===== src/rtl/io_out_fifo_if.sv =====
// ---------------------------------------------------------------------------
// io_out_fifo_if
// Bundles the CPU-side OUT write path and the peripheral-side drain
// handshake of the output FIFO.
//   slave  modport : used by the FIFO itself
//                    in : wr_en, wr_port, wr_data, out_ready
//                    out: stall, full, empty, count, out_valid,
//                         out_port, out_data
//   master modport : used by whatever drives the FIFO (CPU/peripheral
//                    model), with the directions reversed.
// ---------------------------------------------------------------------------
interface io_out_fifo_if #(
    parameter int WIDTH = 8,
    parameter int PBITS = 2,
    parameter int DEPTH = 4,
    parameter int AW    = $clog2(DEPTH)
);
    logic             wr_en;
    logic [PBITS-1:0] wr_port;
    logic [WIDTH-1:0] wr_data;
    logic             stall;
    logic             full;
    logic             empty;
    logic [AW:0]      count;
    logic             out_valid;
    logic [PBITS-1:0] out_port;
    logic [WIDTH-1:0] out_data;
    logic             out_ready;

    modport slave (
        input  wr_en, wr_port, wr_data, out_ready,
        output stall, full, empty, count, out_valid, out_port, out_data
    );

    modport master (
        output wr_en, wr_port, wr_data, out_ready,
        input  stall, full, empty, count, out_valid, out_port, out_data
    );
endinterface


===== src/rtl/io_out_fifo.sv =====
// ---------------------------------------------------------------------------
// io_out_fifo
// Output-side I/O buffer for the single-cycle CPU. Each OUT instruction
// pushes a {port, data} pair; an external peripheral drains the head entry
// through a valid/ready handshake. When the buffer is full, a write raises
// stall so the control unit holds the PC and retries the OUT instruction.
// Ports:
//   clk    : rising-edge clock
//   reset  : asynchronous, active-high; empties the buffer
//   bus    : io_out_fifo_if.slave (write path, flags, head, out_ready)
// ---------------------------------------------------------------------------
module io_out_fifo #(
    parameter int WIDTH = 8,
    parameter int PBITS = 2,
    parameter int DEPTH = 4,
    parameter int AW    = $clog2(DEPTH)
) (
    input  logic             clk,
    input  logic             reset,
    io_out_fifo_if.slave     bus
);
    typedef logic [PBITS+WIDTH-1:0] entry_t;

    entry_t      mem_q [DEPTH];
    entry_t      mem_d [DEPTH];
    logic [AW-1:0] wp_q, wp_d;
    logic [AW-1:0] rp_q, rp_d;
    logic [AW:0]   count_q, count_d;
    logic          full_q, full_d;
    logic          empty_q, empty_d;
    logic          push;
    logic          pop;
    entry_t        head;

    // A push is refused while full (no write-through); a pop needs a valid head.
    assign push = bus.wr_en & ~full_q;
    assign pop  = ~empty_q & bus.out_ready;

    // Storage update; only the slot at the write pointer changes on a push.
    always_comb begin
        mem_d = mem_q;
        if (push) begin
            mem_d[wp_q] = {bus.wr_port, bus.wr_data};
        end
    end

    // Storage holds no meaningful state after reset, so it is not cleared.
    always_ff @(posedge clk) begin
        mem_q <= mem_d;
    end

    // Pointer, count and flag next-state. Pointers wrap naturally because
    // DEPTH is a power of two; flags are derived from the next count so they
    // come straight out of flops.
    always_comb begin
        wp_d    = wp_q;
        rp_d    = rp_q;
        count_d = count_q;
        if (push) begin
            wp_d = wp_q + AW'(1);
        end
        if (pop) begin
            rp_d = rp_q + AW'(1);
        end
        if (push && !pop) begin
            count_d = count_q + (AW+1)'(1);
        end else if (pop && !push) begin
            count_d = count_q - (AW+1)'(1);
        end
        full_d  = (count_d == (AW+1)'(DEPTH));
        empty_d = (count_d == '0);
    end

    always_ff @(posedge clk or posedge reset) begin
        if (reset) begin
            wp_q    <= '0;
            rp_q    <= '0;
            count_q <= '0;
            full_q  <= 1'b0;
            empty_q <= 1'b1;
        end else begin
            wp_q    <= wp_d;
            rp_q    <= rp_d;
            count_q <= count_d;
            full_q  <= full_d;
            empty_q <= empty_d;
        end
    end

    // Head is a plain combinational read, so it stays put until a pop moves rp.
    assign head          = mem_q[rp_q];
    assign bus.out_port  = head[PBITS+WIDTH-1:WIDTH];
    assign bus.out_data  = head[WIDTH-1:0];
    assign bus.out_valid = ~empty_q;
    assign bus.full      = full_q;
    assign bus.empty     = empty_q;
    assign bus.count     = count_q;

    // stall depends only on wr_en and the registered flag, never on out_ready,
    // so there is no combinational loop through the peripheral.
    assign bus.stall     = bus.wr_en & full_q & ~reset;
endmodule


===== src/flat_wrapper.sv =====
// flat-port wrapper written by rule: the top's interface ports become plain ports
module io_out_fifo_flat 
#(
    parameter int WIDTH = 8,
    parameter int PBITS = 2,
    parameter int DEPTH = 4,
    parameter int AW    = $clog2(DEPTH)
)
  (clk, reset, bus_wr_en, bus_wr_port, bus_wr_data, bus_out_ready, bus_stall, bus_full, bus_empty, bus_count, bus_out_valid, bus_out_port, bus_out_data);
  io_out_fifo_if #(.WIDTH(WIDTH), .PBITS(PBITS), .DEPTH(DEPTH), .AW(AW)) bus_i ();
  input  logic clk;
  input  logic reset;
  input wire logic [$bits(bus_i.wr_en)-1:0] bus_wr_en;
  input wire logic [$bits(bus_i.wr_port)-1:0] bus_wr_port;
  input wire logic [$bits(bus_i.wr_data)-1:0] bus_wr_data;
  input wire logic [$bits(bus_i.out_ready)-1:0] bus_out_ready;
  output wire logic [$bits(bus_i.stall)-1:0] bus_stall;
  output wire logic [$bits(bus_i.full)-1:0] bus_full;
  output wire logic [$bits(bus_i.empty)-1:0] bus_empty;
  output wire logic [$bits(bus_i.count)-1:0] bus_count;
  output wire logic [$bits(bus_i.out_valid)-1:0] bus_out_valid;
  output wire logic [$bits(bus_i.out_port)-1:0] bus_out_port;
  output wire logic [$bits(bus_i.out_data)-1:0] bus_out_data;
  assign bus_i.wr_en = bus_wr_en;
  assign bus_i.wr_port = bus_wr_port;
  assign bus_i.wr_data = bus_wr_data;
  assign bus_i.out_ready = bus_out_ready;
  assign bus_stall = bus_i.stall;
  assign bus_full = bus_i.full;
  assign bus_empty = bus_i.empty;
  assign bus_count = bus_i.count;
  assign bus_out_valid = bus_i.out_valid;
  assign bus_out_port = bus_i.out_port;
  assign bus_out_data = bus_i.out_data;
  io_out_fifo #(.WIDTH(WIDTH), .PBITS(PBITS), .DEPTH(DEPTH), .AW(AW)) u_core (.clk(clk), .reset(reset), .bus(bus_i));
endmodule

===== config.mk =====
export PLATFORM = ihp-sg13g2
export DESIGN_NAME = io_out_fifo_flat
export DESIGN_NICKNAME = d
export VERILOG_FILES = /design/src/rtl/io_out_fifo_if.sv /design/src/rtl/io_out_fifo.sv /design/src/flat_wrapper.sv
export SDC_FILE = /design/constraint.sdc
export NUM_CORES = 1
export LEC_CHECK = 0
export BUFFER_PORTS_ARGS = -buffer_cell sg13g2_buf_2
export CORE_MARGIN = 18
export CORE_UTILIZATION = 58
export CTS_BUF_LIST = sg13g2_buf_4 sg13g2_buf_8
export CTS_CLUSTER_DIAMETER = 60
export DETAILED_ROUTE_END_ITERATION = 16
export PLACE_DENSITY_LB_ADDON = 0.15
export SETUP_SLACK_MARGIN = 0.4
export SYNTH_ARGS = -nofsm -noshare
export SYNTH_HDL_FRONTEND = slang
export SYNTH_SLANG_ARGS = --single-unit

===== constraint.sdc =====
create_clock -name clk -period 1.1 [get_ports clk]
set_input_delay 0.11 -clock clk [delete_from_list [all_inputs] [get_ports clk]]
set_output_delay 0.11 -clock clk [all_outputs]
set_load 0.02 [all_outputs]

Word-level counts from Yosys, hierarchy flattened
Cells that the tools add are included.
- flip-flop bits (word level): 49
- latch bits: 0
- bits in writable memories: 0
- ROM bits: 0
- input port bits: 14
- output and inout port bits: 17
- logic and storage cells: 40
- memories: 0
- $add $sub $neg: 4
- multipliers: 0
- divide/modulo/power cells: 0
- $lt $le $gt $ge: 3
- equal/unequal tests: 1
- shift operators: 0
- multiplexer cells: 8
- bitwise gates (word level): 9
- reduce and logical (&&, ||, !) cells: 6
- operator list (cell ; number):
    $bwmux 40 ; 1
    $mux 10 ; 3
    $bmux 10 s2 ; 1
    $demux 10 s2 ; 1
    $ge 3x3->1 const B ; 2
    $mux 3 ; 2
    $not 2->3 ; 2
    $add 2x1->2 const B ; 2
    $and 1x1->1 ; 4
    $add 3x1->3 const B ; 1
    $eq 3x3->1 const B ; 1
    $logic_and 1x1->1 ; 3
    $logic_not 3->1 ; 1
    $lt 3x1->1 const B ; 1
    $not 1->1 ; 3
    $sub 3x1->3 const B ; 1
    $logic_not 1->1 ; 2

Depth between registers and ports, before layout
Gate-level depths: netlist of the first run.
- word-level depth: 7
- mapped depth: 5
- gate-level depth less buffers: 4

Least setup slack after synthesis of the first run
OpenSTA, ideal clock, no wires.
- path type: register to register
- start point: register u_core.full_q (netlist: u_core.bus.full)
- end point: register u_core.mem_q[10] in the netlist's numbering
- setup time: 0.122 ns
- arrival time: 0.768 ns
- data required time: 0.978 ns
- path slack: 0.210 ns
- cell stages (with the launch flop): 5
- buffers on the path: 1
- clock period less this slack: 0.890 ns
- cell sequence: dfrbpq_1 -> nand2b_2 -> nor3_2 -> buf_8 -> mux2_1
- cells in the longest elaborated chain, start to end: 2
- RTL lines (item ; line ; source):
    from (decl) ; io_out_fifo.sv:29 ; logic full_q, full_d;
    from (signal assigned) ; io_out_fifo.sv:85 ; full_q <= full_d;
    $not 1->1 ; io_out_fifo.sv:36 ; assign push = bus.wr_en & ~full_q;
    $and 1x1->1 ; io_out_fifo.sv:36 ;
    to (signal assigned) ; io_out_fifo.sv:49 ; mem_q <= mem_d;
    to (decl) ; io_out_fifo.sv:24 ; entry_t mem_q [DEPTH];
No other way between the ends.
A chain may end at the register's enable or synchronous reset.

Worst setup path in the final report of the first run
- start point: register u_core.rp_q[0]
- end point: output bus_out_data[6]
- cells in the longest elaborated chain, start to end: 4
- RTL lines (item ; line ; source):
    from (decl) ; io_out_fifo.sv:27 ; logic [AW-1:0] rp_q, rp_d;
    from (signal assigned) ; io_out_fifo.sv:83 ; rp_q <= rp_d;
    $not 2->3 (implied by the code) ; io_out_fifo.sv:91 ; assign head = mem_q[rp_q];
    $bmux 10 s2 ; io_out_fifo.sv:91 ;
    $mux 10 (implied by the code) (2 in a row) ; io_out_fifo.sv:91 ;
    to (decl) ; flat_wrapper.sv:23 ; output wire logic [$bits(bus_i.out_data)-1:0] bus_out_data;
No other way between the ends. The select of a mux whose other input is x is not followed.

==> results of run 1 <==
==> power groups by stage <==
stage,sequential [mW],combinational (mW),clock (mW)
final,4.10,2.96,0.710
after global routing,4.18,3.16,0.805
after CTS,4.09,2.73,0.726
after detailed placement,4.09,2.43,0
after global placement,4.05,2.37,0
after floorplan,3.99,1.91,0
==> kinds of logic (layout without fill, tap and decap cells) <==
| group | after synthesis | after routing |
|---|---|---|
| AO/OA/AOI/OAI | 4 | 4 |
| XOR/XNOR | 8 | 8 |
| buffers and inverters | 11 | 70 |
| flip-flops | 49 | 49 |
| multiplexers | 50 | 50 |
| other | 1 | 40 |
| AND/OR/NAND/NOR | 23 | 23 |
==> sequential cells by signal, indices dropped and copies added, names as in the netlist <==
| register | cells |
|---|---|
| u_core.bus.count | 3 |
| u_core.bus.full | 1 |
| u_core.rp_q | 2 |
| u_core.wp_q | 2 |
| u_core.bus.empty | 1 |
| u_core.mem_q | 40 |
==> layout make-up <==
cell class                 instances  area share (%)
clock inverter                     7          0.7392
sequential                        49           46.78
tie                               40           5.632
inverter                           4          0.4224
timing repair buffer              50           14.71
clock buffer                       9           2.534
multi-input combinational         85           29.18
==> per-layer routing <==
layer | global-route usage (%) | vias to the layer above
Metal1 | - | 728
Metal2 | 17.07 | 599
Metal5 | 0 | -
Metal4 | 0.1671 | 2
Metal3 | 9.544 | 38
==> repair_timing <==
item	in CTS	in global routing
setup buffers	6	2
resized for setup	34	10
endpoints found under the setup margin	59	63
pin swaps	4	3
==> through the flow <==
| step | power (mW) | setup WS (ps) |
|---|---|---|
| floorplan | 5.899 | 247.5 |
| global placement | 6.424 | 88.96 |
| detailed placement | 6.520 | 59.34 |
| CTS | 7.544 | 91.96 |
| global route | 8.144 | 37.90 |
| finish | 7.768 | 100.9 |
==> placed cells by master (no fill, tap or decap) <==
cell type / instances
buf_4: 9
and3_1: 1
inv_1: 11
buf_2: 26
nor2_2: 3
dfrbpq_1: 43
nand2_2: 2
and2_2: 1
mux4_1: 10
or2_1: 1
nand2b_2: 1
xnor2_1: 8
a22oi_1: 1
buf_1: 4
buf_16: 1
nand4_1: 3
nand3_1: 1
tiehi: 40
nor2_1: 4
nor3_2: 2
dfrbpq_2: 6
buf_8: 19
a21oi_1: 1
nor4_1: 1
o21ai_1: 2
nor2b_2: 1
mux2_1: 40
nand2_1: 2
==> worst paths after layout <==
kind	startpoint	endpoint	slack (ps)	cells past startpoint
worst max-delay path	u_core.rp_q[0]	bus_out_data[6]	100	3
worst min-delay path	bus_wr_data[1]	u_core.mem_q[21]	90	2
worst max register to register	u_core.bus.full	u_core.mem_q[19]	150	4
worst min register to register	u_core.mem_q[12]	u_core.mem_q[12]	320	1
max in group asynchronous	reset	u_core.bus.count[1]	650	3
min in group asynchronous	reset	u_core.wp_q[0]	220	2
==> summary by stage, run 1 <==
Final layout
From synthesis to final layout, the design area changed by 27.28%. The final core utilization is 78.20%. The total inserted antenna cells is 0. In the final layout, the share of cells above drive strength 1 is 29.10%. The final layout contains 253 nets. The final instance area is 5155 um^2. The fill cell instance count of the final layout is 245. In the final layout, flip-flops and latches occupy 2411 um^2. The multi-input logic area is 1504 um^2. The finished layout holds 244 standard cells, fillers aside.

Route
The per-cell routed wire length is 26.15 um. In the detailed route, the total length drawn on Metal3 is 2541 um. In this run the top signal layer used is Metal5.

The number of nets still failing antenna checks after routing is 0. The first TritonRoute pass finished after 4 iterations. For this block, the via count after detailed routing is 1367. Using the TritonRoute via totals, the vias-per-cell ratio works out to 5.602. The routed length on Metal2 is 3682 um. The wire length on Metal4 is 154 um.

For this block, the initial DRC count from the detailed router was 50. The detailed-route wire length is 6380 um. For this run, design rule violations remaining after detail routing come to 0.

Setup path
Broken down by cell family, the worst path's largest delay share belongs to flip-flops. The critical path class is reg2out. The type of origin of the critical path is a flip-flop. Along the worst path, the maximum fanout reaches 4. The number of buffers and inverters on the critical path is 2.

The largest stage delay on the critical path is 230 ps. The standard cell with the maximum stage delay on the critical path is dfrbpq_2. The required time at the worst-slack endpoint is 990 ps. The worst endpoint data arrival time is 890 ps. The worst setup path is captured at a primary output. The signal on the critical path passes through buf_8 -> mux4_1 -> buf_2.

Synth
The mux contribution to synthesized area is 27.33%. The most common flop cell mapped by yosys is dfrbpq_1. The synthesis warning total is 1. Synthesis produced 146 cells. Ranked by total cell area, the synthesized netlist is headed by dfrbpq_1, mux2_1, mux4_1. Counting instances in the post-synthesis netlist gives the leading cell types as dfrbpq_1, mux2_1, mux4_1. The most common cell in the synthesized netlist is dfrbpq_1.

The area of the mapped netlist is 4050 um^2. The post-synthesis simple-gate area fraction is 5.780%. The compound-gate portion of the synthesized area is 0.9399%.

The share of synthesized area in the top cell type comes to 59.27%. The largest family of logic cells by synthesized area is multiplexers. In this run, distinct cell masters in the synthesized netlist total 26.

The parity-gate share of the synthesized area counting xor and xnor cells is 2.867%. Summed over all instances, the cell type with the most area after synthesis is dfrbpq_1. A synthesized cell averages 27.74 um^2. The portion of the post-synthesis area used by sequential elements is 59.27%. The count of state elements after synthesis is 49.

GRT
The first global-routing pass estimated 9900 um of wire. Summed over all layers, the global routing overflow is 0. The pin count of the biggest net entering global routing is 9. The via count of the first global-routing pass came to 1540. The total track usage is 6.458%.

The number of antenna violations at the first check in global routing is 0.

Power
The combinational fraction of design power is 38.1%. The clock network is responsible for 9.1% of the overall power. Per report_power, the sequential group accounts for 52.8% of the total. The leakage power total is 134.4 nW. The worst voltage drop across the vdd grid is 7612 uV.

The total net switching power is 1.901 mW. The switching fraction of total power is 24.47%. The internal power is 5.867 mW. Power spread over the standard cell area amounts to 1507 nW/um^2.

Timing
The worst hold slack across all endpoints is 87.98 ps. Setup repair after global routing could not meet its margin everywhere. The hold violation total from the final report is 0. At the pin with the least slew margin, the transition time is 181.2 ps. Dividing the final minimum period by the clock period gives 90.82%. Setup total negative slack on the finished layout was measured at 0 ps. The highest attainable clock frequency is 1.001 GHz. The worst-case clock skew is 5.538 ps. Subtracting the final worst setup slack from the clock period gives 999.1 ps. In this run the tightest slew margin relative to its limit is 92.77%. The number of failing setup endpoints in the final timing report is 0. The number of max-fanout violations in the final report is 0. The number of slew-limit violations in the final report was 0.

CTS
Hold repair after CTS inserted 0 buffers. No sink is reached through more buffers than the 2 on the longest clock path. The clock drives 49 sinks.

After clock tree synthesis, the clock-pin slew on the worst setup and hold paths is 50 ps. The clock buffer count from CTS is 9. The insertion delay to the later sink of the worst-skew pair is 230 ps. The CTS tree is done. The clock tree root buffer cell is buf_4. The H-tree was split into 3 levels.

Placed design
The HPWL after detailed placement is 4652 um. Once placement finished, the instance area stood at 4598 um^2. Routability-driven placement finished with a final weighted congestion of 0.5002.

The total of buffers placed on input and output ports is 30. The cell total after placement is 220.

Floorplan
The area of the core is 6592 um^2. During tapcell insertion the tool placed 0 well taps. The initial utilization of the core area, before any placement, comes to 61.44%. The total I/O pin count is 31.

The vertical extent of the die is 119.6 um. The width of the chip is 119.6 um. The die covers 14290 um^2. In this run the core area contains 21 standard-cell rows.

Min path
The tightest min-delay check is of the in2reg type.

Status
The flow ran to the end, and the final reports show no timing, DRC or antenna violations.

Job
The reported max-cap violation count is 0.
No activity file was read; power rests on OpenSTA's default activity.
==> run 2: changes to the inputs <==
- CORE_MARGIN: 18 -> 20
- RECOVER_POWER: default -> 25
==> run 2 against run 1 <==
Effect of this change:
- combinational power rose by 3%
- maximum frequency fell by 0.69%
- register-to-register slack got worse by 50 ps
- clock skew rose by 0.96 ps
- count of clock-buffer cells in the layout did not move
- via count rose by 1.8%
- largest power group unchanged
- highest routed layer is now Metal4
==> summary by stage, run 2 (synthesis gave the netlist of run 1 again) <==
CTS
The clock tree root buffer cell is buf_4. The insertion delay to the later sink of the worst-skew pair is 230 ps (about the same). The clock sink count came to 49 (unchanged). The H-tree depth is 3 (unchanged). The clock edge transition at the registers on the reported setup and hold paths came to 50 ps (about the same). TritonCTS built the clock tree. The clock buffer count from CTS came to 9 (unchanged). The number of buffers on the longest clock path was 2 (unchanged).

Timing
The worst hold slack across all endpoints came to 91.52 ps (+3.543 ps). The relative slew slack is 90.17% (-2.6 points). The number of slew-limit violations in the final report is 0 (unchanged).

The number of failing setup endpoints in the final timing report is 0 (unchanged). The highest attainable clock frequency was 0.9940 GHz (-0.69%). The worst-case setup margin in the final layout was 93.97 ps (-6.962 ps).

The hold violation total from the final report was 0 (unchanged). Setup repair after global routing could not meet its margin everywhere. The total negative setup slack came to 0 ps (unchanged). The minimum clock period after layout is 1006 ps (+6.962 ps). The number of max-fanout violations in the final report is 0 (unchanged). The final clock period utilization by the worst path is 91.46% (+0.63 points). The slew of the pin with the lowest slew margin is 246.4 ps (+65.16 ps). The worst-case clock skew is 6.500 ps (+0.9629 ps).

Final layout
The top cell types in the final layout, fill and taps aside, are dfrbpq_1, mux2_1, tiehi. Leaving out fill and tap cells, the most frequent cell in the layout is dfrbpq_1. The number of flip-flops in the largest register was 40 (unchanged).

The final instance area is 5202 um^2 (+0.92%). The synthesis-to-finish area growth is 28.45%. The post-route non-filler standard cell count is 252 (+3.3%). The fraction of final layout cells sized beyond drive strength 1 is 28.17% (-0.92 points). The final net count is 261 (+3.2%). The register name with the most flops is u_core.mem_q. The total inserted antenna cells is 0 (unchanged).

Floorplan
The vertical extent of the die is 123.6 um (+3.3%). The number of well taps is 0 (unchanged). The floorplan row count was 21 (unchanged).

The starting utilization of the core area is 61.44% (unchanged). The width of the chip is 123.6 um (+3.3%). The area of the core is 6592 um^2 (unchanged). The die footprint is 15270 um^2 (+6.8%).

The total I/O pin count is 31 (unchanged).

Setup path
The launching instance or port of the critical path is u_core.rp_q[0]. The depth of the most critical reg-to-reg path was 4 (unchanged). The worst endpoint data arrival time is 900 ps (about the same). The end point of the critical path is bus_out_data[5]. The register-to-register setup slack is 100 ps (-50 ps).

The type of origin of the critical path is a flip-flop. The worst setup path is of the reg2out kind. STA classifies the critical path endpoint as a primary output. The worst register-to-register path ends at u_core.mem_q[19]. The startpoint of the lowest-slack register-to-register path is u_core.bus.full.

The worst-path maximum fanout was 7 (+3). The required time at the worst-slack endpoint is 990 ps (about the same).

GRT
The Metal4 track demand over resource in global routing was 0% (-0.17 points). The sum of overflow across all layers after global routing was 0 (unchanged). The fraction of Metal3 tracks used by global routing came to 8.828% (-0.72 points). The pin count of the biggest net entering global routing was 9 (unchanged). The Metal2 usage is 16.28% (-0.79 points). The total track usage is 6.044% (-0.41 points). The via count of the first global-routing pass is 1493 (-3.1%).

Metal2 is the most crowded layer. The number of antenna violations at the first check in global routing is 0 (unchanged). The first-pass GRT wire length is 10170 um (+2.7%).

Route
The per-cell routed wire length is 26.60 um (+1.7%). The detailed-route wire length came to 6703 um (+5.1%). The residual DRC count is 0 (unchanged).

The via count normalized by instance count is 5.520 (-1.5%). The number of nets still failing antenna checks after routing is 0 (unchanged). The total via count in the routed design is 1391 (+1.8%). The number of optimization iterations in the first detailed-route pass is 4 (unchanged). The detailed router's first-iteration violation count is 75 (+50%).

Placed design
The standard cell area after detailed placement is 4598 um^2 (unchanged). The pre-CTS worst setup slack is 68.54 ps (+9.203 ps). The cell total after placement came to 220 (unchanged). The half-perimeter wire length after placement is 4683 um (+0.67%). The total of buffers placed on input and output ports is 30 (unchanged). The weighted congestion at the end of routability-driven global placement came to 0.5134 (+2.6%).

Job
The reported max-cap violation count is 0 (unchanged).

Status
The flow ran to the end, and the final reports show no timing, DRC or antenna violations.

Power
The worst voltage drop across the vdd grid is 8652 uV (+14%). The power density of the placed cells is 1511 nW/um^2 (+0.30%). The leakage power total is 131.5 nW (-2.1%).

Min path
The worst hold path belongs to the class in2reg.
[run 2: changes by cell type in the layout (fill, tap and decap cells not counted), sizes merged]
cell,before,now
buf,59,67
[run 2: critical path: stages (launching register included)]
cell	delay [ps]
dfrbpq_2	210
buf_8	100
mux4_1	250
buf_8	90
[run 2: worst min path at each step]
stage | slack (ps) | cells after the start | start | to
after CTS | 80 | 2 | bus_wr_data[7] | u_core.mem_q[7]
final | 90 | 2 | bus_wr_data[0] | u_core.mem_q[10]
after global routing | 80 | 2 | bus_wr_data[0] | u_core.mem_q[10]
after detailed placement | 310 | 1 | u_core.mem_q[10] | u_core.mem_q[10]
after global placement | 310 | 1 | u_core.mem_q[11] | u_core.mem_q[11]
after floorplan | 240 | 1 | bus_wr_data[0] | u_core.mem_q[0]
[run 2: repair_timing]
action                     4_1_cts  5_1_grt
hold buffers                     0        0
setup buffers                   12        4
pin swaps                        6        5
gates resized for setup         32       20
setup endpoints to repair       60       63
[run 2: power breakdown]
part / switching [mW] / internal, mW / total [mW]
Sequential: 0.404 / 3.67 / 4.07
Clock: 0.412 / 0.321 / 0.734
Combinational: 1.15 / 1.90 / 3.06
[run 2: area by class of cell]
| type | instances | area [um^2] |
|---|---|---|
| clock buffers | 9 | 130.6 |
| clock inverters | 7 | 38.10 |
| fillers | 243 | 1390 |
| multi-input cells | 85 | 1517 |
| flip-flops and latches | 49 | 2408 |
| tie cells | 40 | 290.3 |
| inverters | 4 | 23.59 |
| repair buffers | 58 | 794.7 |
[run 2: through the flow]
step                power, mW  utilization (%)
detailed placement      6.518            69.75
CTS                     7.551            76.47
finish                  7.862            78.92
global route            8.200            78.92
global placement        6.425            69.75
floorplan               5.899                -
[run 2: layer usage]
metal / share of wire [%] / vias to the layer above / wire [um]
Metal5: 0 / - / 0
Metal4: 2.7 / 0 / 178
Metal3: 40 / 18 / 2697
Metal2: 57 / 627 / 3827
Metal1: - / 746 / -
==> run 3: changes to the inputs <==
- PLACE_DENSITY_LB_ADDON: 0.15 -> 0.25
- SKIP_LAST_GASP: default -> 1
==> run 3 against run 2 <==
Effect of this change:
- combinational power grew 2%
- worst hold slack lost 7.1 ps
- cell count shrank 0.79%
- maximum frequency shrank 5.0%
- critical path type is now reg2reg
==> summary by stage, run 3 (synthesis gave the netlist of run 1 again) <==
Status
The run finished with clean final reports.

Final layout
The fill cell instance count of the final layout was 233 (-4.1%). The synthesis-to-finish area growth came to 28.49% (about the same). The final net count is 259 (-0.77%).

The total inserted antenna cells is 0 (unchanged). In the layout the commonest cells are dfrbpq_1, mux2_1, tiehi. The number of flip-flops in the largest register is 40 (unchanged). The most common cell after layout, fill and taps aside is dfrbpq_1. The register name with the most flops is u_core.mem_q. The fraction of final layout cells sized beyond drive strength 1 is 27.60% (-0.57 points).

CTS
The clock edge transition at the registers on the reported setup and hold paths is 50 ps (about the same). TritonCTS built the clock tree. The clock tree root buffer cell is buf_4. The H-tree depth came to 3 (unchanged). The post-cts hold buffer count is 0 (unchanged). The number of buffers on the longest clock path is 2 (unchanged).

The insertion delay to the later sink of the worst-skew pair is 240 ps (about the same). The clock sink count came to 49 (unchanged). The clock buffer count from CTS was 9 (unchanged).

Timing
Setup repair after global routing could not meet its margin everywhere. The number of slew-limit violations in the final report came to 0 (unchanged). The highest attainable clock frequency is 0.9445 GHz (-5.0%). The number of failing setup endpoints in the final timing report came to 0 (unchanged). The number of max-fanout violations in the final report is 0 (unchanged). The minimum clock period after layout is 1059 ps (+52.75 ps). The final clock period utilization by the worst path is 96.25% (+4.8 points). The relative slew slack is 90.67% (+0.49 points). The worst hold slack across all endpoints was 84.42 ps (-7.103 ps). The total negative setup slack was 0 ps (unchanged).

The hold violation total from the final report was 0 (unchanged). The worst-case clock skew is 6.202 ps (-0.2988 ps). The slew of the pin with the lowest slew margin came to 234.1 ps (-12.35 ps).

Setup path
The setup path with the least slack is of type reg2reg. The type of origin of the critical path is a flip-flop. The endpoint kind of the worst setup timing path is a flip-flop.

The depth of the most critical reg-to-reg path is 4 (unchanged). The register-to-register setup slack came to 40 ps (-60 ps). For this design, the slowest cell found on the critical path is dfrbpq_1.

The worst-path maximum fanout is 6 (-1). Walking the worst path, the cells encountered are nand2b_2 -> nor3_2 -> buf_8 -> mux2_1. The worst endpoint data arrival time is 1180 ps (+280 ps). The combined buffer and inverter count along the critical path is 1 (-1). The kind of cell with the highest combined delay along the critical path is simple AND/OR/NAND/NOR gates. The largest stage delay on the critical path was 230 ps (-20 ps).

The startpoint of the lowest-slack register-to-register path is u_core.bus.full. The required time at the worst-slack endpoint was 1220 ps (+230 ps). In this run the critical register-to-register path is captured at u_core.mem_q[30].

Min path
The worst min-delay path class is in2reg. The cell depth of the worst hold path is 2 (unchanged). The worst min-delay path endpoint is u_core.mem_q[38]. The start point of the worst hold path is bus_wr_port[0].

Route
The detailed router's first-iteration violation count is 71 (-5.3%). The per-cell routed wire length is 30.51 um (+15%). The number of nets still failing antenna checks after routing is 0 (unchanged).

The number of optimization iterations in the first detailed-route pass is 4 (unchanged). The via count normalized by instance count was 5.924 (+7.3%). The total via count in the routed design is 1481 (+6.5%). The detailed-route wire length came to 7628 um (+14%).

The residual DRC count is 0 (unchanged).

Power
The total net switching power is 2.056 mW (+4.4%). The clock network power share is 9.0% (-0.3 points). The switching fraction of total power came to 25.81% (+0.77 points). The worst voltage drop across the vdd grid came to 15890 uV (+84%). The leakage power total is 133.8 nW (+1.7%).

The combinational fraction of design power is 39.2% (+0.3 points). The internal power is 5.911 mW (+0.30%). The part of the total power dissipated in sequential elements is 51.8% (about the same). The power density of the placed cells was 1531 nW/um^2 (+1.3%).

GRT
The first-pass GRT wire length came to 10680 um (+5.1%). The number of antenna violations at the first check in global routing is 0 (unchanged). The via count of the first global-routing pass is 1560 (+4.5%). The total track usage is 6.473% (+0.43 points). The pin count of the biggest net entering global routing came to 9 (unchanged). The sum of overflow across all layers after global routing is 0 (unchanged).

Placed design
The half-perimeter wire length after placement is 4836 um (+3.3%). The total of buffers placed on input and output ports is 30 (unchanged). The weighted congestion at the end of routability-driven global placement is 0.5097 (-0.72%).

Floorplan
The area of the core is 6592 um^2 (unchanged). The floorplan row count is 21 (unchanged). The die footprint is 15270 um^2 (unchanged). The starting utilization of the core area is 61.44% (unchanged). The width of the chip was 123.6 um (unchanged). The vertical extent of the die is 123.6 um (unchanged). The number of well taps was 0 (unchanged). The total I/O pin count is 31 (unchanged).

Job
The reported max-cap violation count was 0 (unchanged).
-- run 3: cell types whose count changed in the layout (fill, tap and decap cells not counted), moves of 2 or more --
cell / delta
nor2_2: -3
nor2_1: +3
buf_1: -2
nand2_2: +2
nand2_1: -2
-- run 3: final cells by class --
type                       count  area (um^2)  area share (%)
multi-input combinational     85         1513           29.08
clock buffer                   9        130.6           2.510
inverter                       4        21.77          0.4184
clock inverter                 7        38.10          0.7322
timing repair buffer          56        802.0           15.41
tie                           40        290.3           5.579
sequential                    49         2408           46.27
-- run 3: layer usage --
metal / GRT usage (%) / up-vias / part of all wire [%] / wire [um]
Metal5: 0 / - / 0 / 0
Metal1: - / 737 / - / -
Metal4: 0.2448 / 0 / 3.6 / 273
Metal2: 17.56 / 706 / 60 / 4543
Metal3: 9.172 / 38 / 37 / 2811
-- run 3: power groups by stage --
stage | Clock [mW] | Sequential, mW | Combinational [mW]
2_1_floorplan | 0 | 3.99 | 1.91
3_3_place_gp | 0 | 4.04 | 2.38
3_5_place_dp | 0 | 4.10 | 2.43
4_1_cts | 0.725 | 4.10 | 2.78
5_1_grt | 0.805 | 4.20 | 3.29
6_report | 0.719 | 4.13 | 3.12
-- run 3: timing repair --
| action | in CTS | in global routing |
|---|---|---|
| endpoints found under the setup margin | 59 | 63 |
| pin swaps | 3 | 3 |
| cloned | 0 | 0 |
| setup buffers | 10 | 4 |
| resized for setup | 31 | 16 |
-- run 3: worst max path at each step --
stage                               start                to  slack, ps  cells past startpoint
final                     u_core.bus.full  u_core.mem_q[30]         40                      4
after global routing      u_core.bus.full  u_core.mem_q[30]          3                      4
after CTS                  u_core.rp_q[0]   bus_out_data[0]         80                      3
after detailed placement  u_core.bus.full  u_core.mem_q[13]        110                      4
after global placement          bus_wr_en  u_core.mem_q[26]        140                      6
after floorplan           u_core.bus.full  u_core.mem_q[10]        250                      4
-- run 3: worst reg2reg max path, stage delays in order, from the launching register on --
cell,delay (ps)
dfrbpq_1,230
nand2b_2,190
nor3_2,210
buf_8,150
mux2_1,160
-- run 3: stage by stage --
step | cell area (um^2) | power, mW | utilization (%) | setup slack (ps) | instances
after floorplan | 4389 | 5.899 | - | 247.5 | 185
after global placement | 4598 | 6.419 | 69.75 | 140.7 | 220
after detailed placement | 4598 | 6.531 | 69.75 | 113.6 | 220
after CTS | 5046 | 7.598 | 76.55 | 82.32 | 246
after global routing | 5204 | 8.294 | 78.94 | 2.816 | 250
final | 5204 | 7.967 | 78.94 | 41.21 | 250
